===== src/rtl/vud_step_sched.sv =====
// Round-robin step scheduler for the value up/down datapath: grants one of two
// requesters and auto-repeats its steps while held. Magnitude escalation on long
// holds is built only when VUD_SCHED_ACCEL_EN is defined.
module vud_step_sched #(
    parameter int REPEAT_DLY = 15
`ifdef VUD_SCHED_ACCEL_EN
    ,parameter int ACCEL_STEPS = 4
`endif
) (
    input  logic       clk,
    input  logic       rst,
    input  logic       a_req_i,
    input  logic       a_dir_i,
    input  logic [1:0] a_mag_i,
    output logic       a_gnt_o,
    input  logic       b_req_i,
    input  logic       b_dir_i,
    input  logic [1:0] b_mag_i,
    output logic       b_gnt_o,
    input  logic       freeze_i,
    output logic       step_o,
    output logic       step_dir_o,
    output logic [1:0] step_mag_o,
    output logic       lock_n_o,
    output logic       busy_o
);

    typedef enum logic [1:0] {
        IDLE,
        ISSUE,
        HOLD
    } state_e;

    localparam logic [7:0] HOLD_LOAD = 8'(REPEAT_DLY - 1);

    state_e     state_q, state_d;
    logic       ownerB_q, ownerB_d;
    logic       lastOwnerB_q, lastOwnerB_d;
    logic       dir_q, dir_d;
    logic [1:0] mag_q, mag_d;
    logic [7:0] cnt_q, cnt_d;

    logic       stepStb_q;
    logic       stepDir_q;
    logic [1:0] stepMag_q;
    logic       aGnt_q;
    logic       bGnt_q;
    logic       busy_q;
    logic       lockN_q;

    logic       ownReq;
    logic       othReq;
    logic       pickB;
    logic       issueNext;
    logic [1:0] issueMag;

    assign ownReq    = ownerB_q ? b_req_i : a_req_i;
    assign othReq    = ownerB_q ? a_req_i : b_req_i;
    // On a tie the requester that did not own the datapath last time wins.
    assign pickB     = b_req_i & (~a_req_i | ~lastOwnerB_q);
    assign issueNext = (state_d == ISSUE);

    always_comb begin
        state_d      = state_q;
        ownerB_d     = ownerB_q;
        lastOwnerB_d = lastOwnerB_q;
        dir_d        = dir_q;
        mag_d        = mag_q;
        cnt_d        = cnt_q;
        case (state_q)
            IDLE: begin
                if (!freeze_i && (a_req_i || b_req_i)) begin
                    ownerB_d = pickB;
                    dir_d    = pickB ? b_dir_i : a_dir_i;
                    mag_d    = pickB ? b_mag_i : a_mag_i;
                    state_d  = ISSUE;
                end
            end
            ISSUE: begin
                cnt_d   = HOLD_LOAD;
                state_d = HOLD;
            end
            HOLD: begin
                if (!ownReq) begin
                    lastOwnerB_d = ownerB_q;
                    state_d      = IDLE;
                end else if (freeze_i) begin
                    cnt_d = cnt_q;
                end else if (cnt_q != 8'd0) begin
                    cnt_d = cnt_q - 8'd1;
                end else if (othReq) begin
                    lastOwnerB_d = ownerB_q;
                    state_d      = IDLE;
                end else begin
                    state_d = ISSUE;
                end
            end
            default: begin
                state_d = IDLE;
            end
        endcase
    end

`ifdef VUD_SCHED_ACCEL_EN
    localparam logic [7:0] ACCEL_DIV = 8'(ACCEL_STEPS);

    logic [7:0] repCnt_q, repCnt_d;
    logic [7:0] accelLvl;
    logic [8:0] magSum;

    // repCnt_d counts steps already issued in this grant, so it indexes the step about to go out.
    always_comb begin
        repCnt_d = repCnt_q;
        if (state_q == IDLE && state_d == ISSUE) begin
            repCnt_d = 8'd0;
        end else if (state_q == ISSUE && repCnt_q != 8'hFF) begin
            repCnt_d = repCnt_q + 8'd1;
        end
    end

    assign accelLvl = repCnt_d / ACCEL_DIV;
    assign magSum   = {7'd0, mag_d} + {1'b0, accelLvl};
    assign issueMag = (magSum > 9'd3) ? 2'd3 : magSum[1:0];

    always_ff @(posedge clk or negedge rst) begin
        if (!rst) begin
            repCnt_q <= 8'd0;
        end else begin
            repCnt_q <= repCnt_d;
        end
    end
`else
    assign issueMag = mag_d;
`endif

    always_ff @(posedge clk or negedge rst) begin
        if (!rst) begin
            state_q      <= IDLE;
            ownerB_q     <= 1'b0;
            lastOwnerB_q <= 1'b1;
            dir_q        <= 1'b0;
            mag_q        <= 2'd0;
            cnt_q        <= 8'd0;
        end else begin
            state_q      <= state_d;
            ownerB_q     <= ownerB_d;
            lastOwnerB_q <= lastOwnerB_d;
            dir_q        <= dir_d;
            mag_q        <= mag_d;
            cnt_q        <= cnt_d;
        end
    end

    // Outputs are registered from next-state so a step appears in the same cycle as ISSUE.
    always_ff @(posedge clk or negedge rst) begin
        if (!rst) begin
            stepStb_q <= 1'b0;
            stepDir_q <= 1'b0;
            stepMag_q <= 2'd0;
            aGnt_q    <= 1'b0;
            bGnt_q    <= 1'b0;
            busy_q    <= 1'b0;
            lockN_q   <= 1'b0;
        end else begin
            stepStb_q <= issueNext;
            stepDir_q <= issueNext ? dir_d : 1'b0;
            stepMag_q <= issueNext ? issueMag : 2'd0;
            aGnt_q    <= (state_d != IDLE) && !ownerB_d;
            bGnt_q    <= (state_d != IDLE) && ownerB_d;
            busy_q    <= (state_d != IDLE);
            lockN_q   <= ~freeze_i;
        end
    end

    assign step_o     = stepStb_q;
    assign step_dir_o = stepDir_q;
    assign step_mag_o = stepMag_q;
    assign a_gnt_o    = aGnt_q;
    assign b_gnt_o    = bGnt_q;
    assign busy_o     = busy_q;
    assign lock_n_o   = lockN_q;

endmodule

===== config.mk =====
export PLATFORM = asap7
export DESIGN_NAME = vud_step_sched
export DESIGN_NICKNAME = d
export VERILOG_FILES = /design/src/rtl/vud_step_sched.sv
export SDC_FILE = /design/constraint.sdc
export NUM_CORES = 1
export LEC_CHECK = 0
export ABC_CLOCK_PERIOD_IN_PS = 280
export BUFFER_PORTS_ARGS = -buffer_cell BUFx2_ASAP7_75t_R
export CORE_UTILIZATION = 61
export CORNER = BC
export CTS_CLUSTER_SIZE = 28
export DETAILED_ROUTE_END_ITERATION = 6
export PLACE_DENSITY = 0.87
export SLEW_MARGIN = 20
export SYNTH_ARGS = -nofsm -noshare
export SYNTH_HDL_FRONTEND = slang
export SYNTH_SLANG_ARGS = --single-unit

===== constraint.sdc =====
# times in ps, capacitances in fF
create_clock -name clk -period 280 [get_ports clk]
set_input_delay 0 -clock clk [delete_from_list [all_inputs] [get_ports clk]]
set_output_delay 0 -clock clk [all_outputs]
set_load 5 [all_outputs]

==> impl_metrics.csv, run 1 <==
group,metric,value,unit
die,design.die.area,53.47,um^2
final_layout,area_delta_synth_final,23.96,%
timing,rsz0062_at_grt,"false",
timing,slew_violations,0,
final_layout,regArea,8.340,um^2
synth,avgSynthCellArea,0.1411,um^2
synth,synth_cells,122,
timing,slew-limit-headroom,78.55,%
clock_tree,cts-root-buf,"BUFx2",
clock_tree,path_clk_slew,30,ps
timing,finalSetupTns,0,ps
clock_tree,cts_tree,"built",
routing,drt-m2-wl,98,um
placed_design,numPortBuffers,18,
timing,fmax,5010,MHz
run,drv_cap,0,
clock_tree,clk_latency,36,ps
synth,yosys_warnings,1,
timing,setup_viol,0,
clock_tree,htree_num_levels,1,
die,ios,19,
pwr,peakVddDrop,7631,uV
critical_path,start_kind,"register",
critical_path,cp_max_fo,9,
routing,ant_nets,0,
clock_tree,post-cts-setup-buffers,0,
clock_tree,cts_hold_buf,11,
global_route,grt_pass1_wl,510,um
routing,finalWirelength,298,um
placed_design,hpwl,233.2,um
routing,routed.top_layer,"M5",
die,core-area,26.87,um^2
global_route,grt_pass1_vias,1239,
die,initial_core_util,64.08,%
timing,hold_viol,0,
timing,finClkSkew,4.488,ps
worst_hold_path,min_path_type,"input port to register",
clock_tree,cts-resized-gates,0,
routing,drt_iter0_markers,52,
die,rows,19,
critical_path,cp-end-kind,"register",
final_layout,fillers,134,
clock_tree,cts_buffers,3,
timing,timing.hold.ws,1.114,ps
synth,synth_seq_area_share,48.43,%
routing,routedWlPerCell,1.412,um
routing,vias,1239,
status,status,"complete, no violations",
routing,m4_length,26,um
placed_design,placedCellCount,196,
global_route,gr-total-overflow,0,
critical_path,crit_type,"register to register",
timing,period_minus_slack,199.6,ps
routing,dr_wl_m3,162,um
synth,ys_ff_latch,22,
final_layout,nets,185,
die,die_w,7.312,um
synth,synth_cell_types,29,
critical_path,arrival,224,ps
synth,synthesis.area,17.22,um^2
final_layout,fin_cells,211,
final_layout,n_antenna_cell,0,
clock_tree,clk_path_buf_depth,2,
routing,drc,0,
final_layout,multiInputGateArea,7.509,um^2
clock_tree,cts.sinks,22,
timing,fin_ws,80.39,ps
die,die_height,7.312,um
pwr,p_leak,0.01014,uW
timing,tightest_slew,68.65,ps
placed_design,globalplace.congestion,0.5012,
routing,vias_per_cell,5.872,
timing,finalCritPeriodShare,71.29,%
final_layout,fin_util,79.44,%
placed_design,place_ws,83.93,ps
pwr,powerDensity,21070,nW/um^2
global_route,grt.total_usage,7.595,%
critical_path,required,305,ps
routing,drt_pass1_iterations,3,
final_layout,drive_above_1_share,38.15,%
global_route,grt_start_max_net_pins,23,
[power breakdown]
part,total [uW],switching [uW],internal (uW),leakage [uW]
registers,180,29.4,150,0.00250
logic,217,118,98.3,0.00746
clock network,53.6,37.0,16.7,0.000179
total,450,185,265,0.0101
[cell type report]
cell class	instances	share of cell area, %
tie cells	22	4.508
clock buffers	3	1.025
multi-input cells	74	35.18
flip-flops and latches	22	39.07
clock inverters	1	0.3415
inverters	22	4.781
well taps	38	5.191
repair buffers	29	9.904
[final timing paths]
kind / end / slack, ps / start / cells after the start
max: cnt_q[4] / 80 / cnt_q[1] / 5
min: mag_q[1] / 1 / a_mag_i[1] / 4
min in group asynchronous: mag_q[0] / 3 / rst / 4
max in group asynchronous: lastOwnerB_q / 238 / rst / 4
min reg2reg: cnt_q[5] / 45 / cnt_q[5] / 1
max reg2reg: cnt_q[4] / 80 / cnt_q[1] / 5
[synthesized netlist by cell type]
cell	count	area [um^2]
AND5x2	1	0.2916
OR3x2	1	0.1021
DFFASRHQNx1	22	8.340
NAND2x2	2	0.2916
AO222x2	1	0.1750
NOR2x1	4	0.3499
AO21x2	1	0.1021
NAND2x1	7	0.6124
INVx2	1	0.05832
OAI21x1	2	0.2333
OA21x2	10	1.021
BUFx2	1	0.07290
TIEHIx1	1	0.04374
INVx1	20	0.8748
NOR3x1	1	0.1604
OR3x1	8	0.6998
AND4x1	1	0.1021
BUFx6f	1	0.1458
INVx4	1	0.08748
AO21x1	12	1.050
AND3x1	4	0.3499
BUFx3	1	0.08748
OA211x2	5	0.5832
OR2x2	2	0.1750
OR4x1	1	0.1021
AND5x1	1	0.1166
OAI22x1	1	0.1458
AOI22x1	1	0.1458
AND2x2	8	0.6998
[kinds of logic after synthesis]
| kind of cell | synth area share, % |
|---|---|
| other | 0.2540 |
| AO/OA/AOI/OAI | 20.07 |
| buffers and inverters | 7.705 |
| flip-flops | 48.43 |
| AND/OR/NAND/NOR | 23.54 |
[worst max-delay path: stages, from the launching register on]
cell	delay, ps
DFFASRHQNx1	56
AND5x2	34
AND4x1	23
OR3x1	36
AND2x2	24
OA21x2	16
[per-layer routing]
layer	up-vias	track usage, %
M7	-	0
M6	0	0
M5	0	2.741
M4	16	2.275
M3	71	16.21
M2	666	15.84
M1	486	-
[stage by stage]
step	power, uW	cell area [um^2]
after floorplan	361.9	18.14
after global placement	389.6	20.25
after detailed placement	394.7	20.25
after CTS	449.5	21.35
after global routing	464.8	21.35
final	449.8	21.35
[sequential cells by signal (all words and copies together), names as in the netlist, 2 cells and up]
name,count
cnt_q,8
mag_q,2
state_q,2
step_mag_o,2
[cell usage in the layout, fill, tap and decap left out]
| cell type | synthesis | routed |
|---|---|---|
| AND2x2 | 8 | 8 |
| AND3x1 | 4 | 4 |
| AND4x1 | 1 | 1 |
| AND5x1 | 1 | 1 |
| AND5x2 | 1 | 1 |
| AO21x1 | 12 | 12 |
| AO21x2 | 1 | 1 |
| AO222x2 | 1 | 1 |
| AOI22x1 | 1 | 1 |
| BUFx2 | 1 | 32 |
| DFFASRHQNx1 | 22 | 22 |
| INVx1 | 20 | 20 |
| INVx2 | 1 | 1 |
| INVx3 | 0 | 1 |
| INVx4 | 1 | 1 |
| NAND2x1 | 7 | 7 |
| NAND2x2 | 2 | 2 |
| NOR2x1 | 4 | 4 |
| NOR3x1 | 1 | 1 |
| OA211x2 | 5 | 5 |
| OA21x2 | 10 | 10 |
| OAI21x1 | 2 | 2 |
| OAI22x1 | 1 | 1 |
| OR2x2 | 2 | 2 |
| OR3x1 | 8 | 8 |
| OR3x2 | 1 | 1 |
| OR4x1 | 1 | 1 |
| TIEHIx1 | 1 | 22 |
Power figures use the tool's default switching activity.
==> run 2: changes to the inputs <==
ABC_AREA = 1   (was default)
ABC_CLOCK_PERIOD_IN_PS = 209   (was 280)
CORE_UTILIZATION = 57   (was 61)
PLACE_DENSITY = 0.82   (was 0.87)
clock period = 209 ps   (was 280 ps; I/O delays follow)
==> run 2 against run 1 <==
  * The run now ends with hold timing unresolved
  * Non-clock buffer count rose by 9
  * Fmax rose by 4.3%
  * Die area rose by 15%
  * Clock-buffer cell count did not move
  * Largest power group unchanged
  * Routed wire length fell by 2.7%
==> impl_metrics.csv, run 2 <==
group,metric,value,unit
status,status,"complete, but fails checks",
status,violations,"hold timing",
placed_design,hpwl,243.9,um
clock_tree,cts_tree,"built",
routing,drt_iter0_markers,24,
final_layout,drive_above_1_share,35.35,%
synth,synth_cell_types,23,
synth,yosysTopAreaCellShare,42.69,%
critical_path,critPathLaunch,"ownerB_q",
die,rows,21,
final_layout,regArea,8.340,um^2
synth,ys_ff_latch,22,
clock_tree,cts_buffers,3,
routing,drc,0,
synth,avgSynthCellArea,0.1416,um^2
timing,slew-limit-headroom,77.99,%
clock_tree,path_clk_slew,30,ps
critical_path,required,232,ps
global_route,grt_start_max_net_pins,23,
clock_tree,cts-resized-gates,0,
clock_tree,clk_path_buf_depth,2,
timing,slew_violations,0,
timing,fmax,5227,MHz
placed_design,placedCellCount,223,
synth,synthFlopType,"DFFASRHQNx1",
critical_path,path_cells,"NAND2x1 > AOI21x1 > NAND2x2 > OAI21x1 > OR2x4 > NAND2x1",
synth,yosys-top-cells-count,"DFFASRHQNx1 (22), NAND2x1 (22), INVx1 (20), OAI21x1 (16), AOI21x1 (9)",
critical_path,worstPathBufferInverterCount,0,
global_route,grt_pass1_vias,1250,
pwr,powerDensity,31220,nW/um^2
die,die_height,7.854,um
worst_hold_path,min_path_type,"input port to register",
critical_path,crit_type,"register to register",
critical_path,cp-end-kind,"register",
timing,setup_viol,0,
routing,drt_pass1_iterations,2,
final_layout,n_antenna_cell,0,
synth,synth_cells,138,
routing,vias,1244,
critical_path,cp_top_family,"simple AND/OR/NAND/NOR gates",
global_route,grt.total_usage,6.616,%
synth,synthesis.area,19.54,um^2
routing,finalWirelength,290,um
final_layout,area_delta_synth_final,24.93,%
clock_tree,clk_latency,36,ps
timing,tightest_slew,70.44,ps
worst_hold_path,hold_start,"b_req_i",
critical_path,reg2reg_from,"ownerB_q",
synth,synth_seq_area_share,42.69,%
timing,finalSetupTns,0,ps
die,core-area,32.76,um^2
synth,postSynth.asyncResetShare,100.0,%
critical_path,cp_max_fo,8,
timing,finClkSkew,3.581,ps
die,initial_core_util,59.63,%
clock_tree,post-cts-setup-buffers,0,
final_layout,nets,210,
critical_path,slowest_stage,"DFFASRHQNx1",
critical_path,crit_path_frequent_cell,"NAND2x1",
routing,dr_wl_m3,146,um
final_layout,regMostFlops,"cnt_q",
synth,yosys_warnings,1,
timing,finalCritPeriodShare,91.53,%
routing,ant_nets,0,
pwr,peakVddDrop,18620,uV
die,die_w,7.854,um
synth,synth_area_leaders,"DFFASRHQNx1 (43%), NAND2x1 (9.9%), OAI21x1 (9.6%)",
critical_path,max_stage_delay,57,ps
placed_design,globalplace.congestion,0.4804,
timing,hold_viol,1,
critical_path,arrival,215,ps
global_route,grt_pass1_wl,520,um
clock_tree,cts-root-buf,"BUFx2",
routing,vias_per_cell,5.183,
critical_path,start_kind,"register",
run,drv_cap,0,
final_layout,fillers,159,
timing,timing.hold.ws,-0.1063,ps
final_layout,final_cell_mix,"BUFx2 (34), NAND2x1 (22), DFFASRHQNx1 (22), TIEHIx1 (22), INVx1 (20)",
final_layout,multiInputGateArea,9.360,um^2
global_route,gr-total-overflow,0,
clock_tree,htree_num_levels,1,
final_layout,largest_reg_flops,8,
timing,rsz0062_at_grt,"false",
final_layout,final_common_cell,"BUFx2",
die,design.die.area,61.69,um^2
synth,synth.largest_area_cell,"DFFASRHQNx1",
pwr,p_leak,0.01217,uW
clock_tree,cts.sinks,22,
die,ios,19,
routing,drt-m2-wl,105,um
routing,routedWlPerCell,1.208,um
routing,m4_length,29,um
timing,period_minus_slack,191.3,ps
placed_design,numPortBuffers,18,
final_layout,fin_cells,240,
==> run 2: cell types whose count changed after synthesis, sizes merged, moves of 8 or more <==
cell	before	now
AO21	13	4
AOI21	0	9
NAND2	9	29
OA21	10	2
OAI21	2	16
OR3	9	0
==> run 2: cells by family (layout without fill, tap and decap cells) <==
family	Yosys count	count (layout)	share of synthesized area [%]
flops	22	22	42.69
buf+inv	30	69	9.179
compound gates	31	31	17.76
other cells	1	22	0.2239
xor+xnor	3	3	2.463
simple gates	51	51	27.69
==> run 2: layer usage <==
metal	GRT usage (%)	up-vias	part of all wire (%)
M6	0	0	0
M4	2.014	13	10
M3	13.46	56	50
M5	1.873	0	2.8
M1	-	518	-
M7	0	-	0
M2	15.11	657	36
==> run 2: worst paths after layout <==
| check | to | slack [ps] | cells after the start |
|---|---|---|---|
| max in group asynchronous | lastOwnerB_q | 170 | 4 |
| min | lastOwnerB_q | -0.1 | 6 |
| max | cnt_q[6] | 18 | 6 |
| min in group asynchronous | cnt_q[6] | 3 | 4 |
| max reg2reg | cnt_q[6] | 18 | 6 |
| min reg2reg | cnt_q[3] | 44 | 1 |
==> run 2: worst reg2reg max path: cells and delay by family (launching register included) <==
| kind | cells | stage delay, ps |
|---|---|---|
| simple gates | 4 | 79 |
| flops | 1 | 57 |
| compound gates | 2 | 43 |
==> run 2: where the power goes <==
| group | internal [uW] | switching (uW) |
|---|---|---|
| logic | 174 | 263 |
| registers | 211 | 39.5 |
| clock network | 22.4 | 51.8 |
| total | 408 | 354 |
==> run 2: timing repair <==
item | CTS | global route
setup endpoints to repair | 0 | 0
hold endpoints to repair | 31 | 0
hold buffers | 13 | 0
==> run 2: area by class of cell <==
type	count	share of cell area [%]
clock buffer	3	0.8961
clock inverter	1	0.2987
inverter	27	5.556
multi-input combinational	85	38.35
sequential	22	34.17
tap	42	5.018
tie	22	3.943
timing repair buffer	38	11.77
==> run 2: metrics by stage <==
stage                     area [um^2]  worst slack, ps  hold slack (ps)  util, %  total power [uW]
after floorplan                 20.46            30.25           -25.79        -             617.3
after global placement          23.17            25.14            11.52    70.72             679.7
after detailed placement        23.17            21.74            12.07    70.72             688.0
after CTS                       24.41            16.57          0.02195    74.50             766.2
after global routing            24.41            8.956           0.1047    74.50             789.9
final                           24.41            17.70          -0.1063    74.50             761.9
==> run 3: changes to the inputs <==
ABC_AREA = default   (was 1)
CORE_UTILIZATION = 56   (was 57)
==> run 3 against run 2 <==
  * Critical path type unchanged
  * Critical endpoint is now cnt_q[3]
  * Non-clock buffer count shrank 8
  * Critical path depth shrank 1
  * The flow now finishes without violations
  * Sequential cell count is the same
  * Global-route usage is essentially flat
  * Fmax shrank 3.7%
  * Routed wire length grew 1.0%
  * Largest cell class is now sequential cells
==> impl_metrics.csv, run 3 (same netlist as run 1, synthesis figures left out) <==
group,metric,value,unit
critical_path,cp_max_fo,9,
pwr,switchingPower,243.3,uW
final_layout,drive_above_1_share,38.15,%
global_route,grt_pass1_wl,504,um
pwr,comb_power_share,49.7,%
final_layout,final_common_cell,"BUFx2",
timing,slew-limit-headroom,77.82,%
clock_tree,post-cts-setup-buffers,0,
die,ios,19,
pwr,pwr-share-seq,39.6,%
clock_tree,cts.sinks,22,
timing,finClkSkew,2.686,ps
final_layout,regArea,8.340,um^2
pwr,swShare,40.55,%
routing,vias,1239,
critical_path,endpoint,"cnt_q[3]",
timing,slew_violations,0,
placed_design,hpwl,230.5,um
final_layout,fillers,154,
timing,period_minus_slack,198.6,ps
clock_tree,cts-root-buf,"BUFx2",
clock_tree,clk_latency,34,ps
critical_path,arrival,221,ps
clock_tree,cts_tree,"built",
timing,rsz0062_at_grt,"false",
critical_path,crit_type,"register to register",
timing,hold_viol,0,
global_route,gr-total-overflow,0,
die,die_w,7.545,um
timing,finalCritPeriodShare,95.00,%
critical_path,r2r_cells,5,
timing,tightest_slew,70.96,ps
critical_path,required,232,ps
clock_tree,cts_buffers,3,
routing,dr_wl_m3,151,um
status,status,"complete, no violations",
routing,m4_length,28,um
global_route,grt.total_usage,6.630,%
timing,finalSetupTns,0,ps
die,die_height,7.545,um
final_layout,n_antenna_cell,0,
routing,drc,0,
die,rows,20,
critical_path,start_kind,"register",
final_layout,area_delta_synth_final,24.39,%
pwr,clockPowerShare,10.7,%
worst_hold_path,min_path_type,"input port to register",
critical_path,critPathLaunch,"state_q[0]",
timing,setup_viol,0,
pwr,peakVddDrop,12490,uV
global_route,grt_start_max_net_pins,23,
timing,fmax,5036,MHz
final_layout,multiInputGateArea,7.509,um^2
placed_design,place_ws,15.74,ps
routing,ant_nets,0,
clock_tree,clk_path_buf_depth,2,
timing,fin_ws,10.45,ps
critical_path,worst_r2r_endpoint,"cnt_q[3]",
clock_tree,htree_num_levels,1,
clock_tree,path_clk_slew,25,ps
routing,drt_iter0_markers,5,
die,core-area,29.74,um^2
pwr,p_leak,0.01017,uW
critical_path,cp-end-kind,"register",
pwr,powerDensity,28010,nW/um^2
critical_path,reg2reg_slack,10,ps
routing,vias_per_cell,5.817,
clock_tree,cts-resized-gates,0,
routing,finalWirelength,293,um
die,initial_core_util,57.89,%
global_route,grt_pass1_vias,1181,
placed_design,globalplace.congestion,0.5223,
final_layout,nets,186,
routing,routed.top_layer,"M5",
pwr,p_int,356.7,uW
routing,drt-m2-wl,103,um
routing,routedWlPerCell,1.376,um
run,drv_cap,0,
critical_path,reg2reg_from,"state_q[0]",
final_layout,regMostFlops,"cnt_q",
placed_design,numPortBuffers,18,
timing,timing.hold.ws,3.669,ps
final_layout,largest_reg_flops,8,
routing,drt_pass1_iterations,2,
die,design.die.area,56.93,um^2
final_layout,final_cell_mix,"BUFx2 (32), DFFASRHQNx1 (22), TIEHIx1 (22)",
run 3: cell count changes in the layout (fill, tap and decap cells not counted), sizes merged, moves of 6 or more:
| cell | change |
|---|---|
| INV | -6 |
| OR3 | +9 |
| AND2 | +6 |
| AOI21 | -9 |
| BUF | -8 |
| OA21 | +8 |
| AO21 | +9 |
| OAI21 | -14 |
| NAND2 | -20 |
run 3: cell type report:
cell class / instances / share of cell area (%)
sequential: 22 / 38.94
inverter: 22 / 4.765
tie: 22 / 4.493
tap: 40 / 5.446
timing repair buffer: 30 / 10.28
multi-input combinational: 74 / 35.06
clock buffer: 3 / 1.021
run 3: power by group through the flow:
stage	clock (uW)	sequential [uW]	combinational, uW
detailed placement	0	242	291
CTS	64.5	237	298
global placement	0	241	287
finish	64.2	238	298
floorplan	0	240	245
global route	69.4	240	309
run 3: repair_timing:
action,CTS,global route
endpoints found under the setup margin,0,0
hold endpoints to repair,27,0
hold buffers,11,0
run 3: how the worst min path moves through the flow:
stage               start            to  slack (ps)  cells past startpoint
2_1_floorplan         rst  lastOwnerB_q         -26                      0
3_3_place_gp          rst        busy_o          11                      1
3_5_place_dp          rst        busy_o          11                      1
4_1_cts        a_mag_i[1]      mag_q[1]           4                      4
5_1_grt        a_mag_i[0]      mag_q[0]           3                      4
6_report       a_mag_i[1]      mag_q[1]           4                      4
run 3: worst max-delay path, stage by stage (launching register included):
cell,delay (ps)
DFFASRHQNx1,59
INVx4,10
OR3x2,32
OR3x1,45
AOI22x1,19
OA21x2,19
run 3: metrics by stage:
stage | std cells | utilization (%) | cell area [um^2] | total power, uW
after floorplan | 143 | - | 18.14 | 484.8
after global placement | 199 | 68.58 | 20.40 | 528.3
after detailed placement | 199 | 68.58 | 20.40 | 533.2
after CTS | 213 | 72.01 | 21.42 | 599.6
after global routing | 213 | 72.01 | 21.42 | 618.9
final | 213 | 72.01 | 21.42 | 600.0
run 3: routing by layer:
layer,track usage [%],up-vias
M1,-,487
M2,13.52,676
M3,14.17,63
M4,2.157,13
M5,2.496,0
M6,0,0
M7,0,-
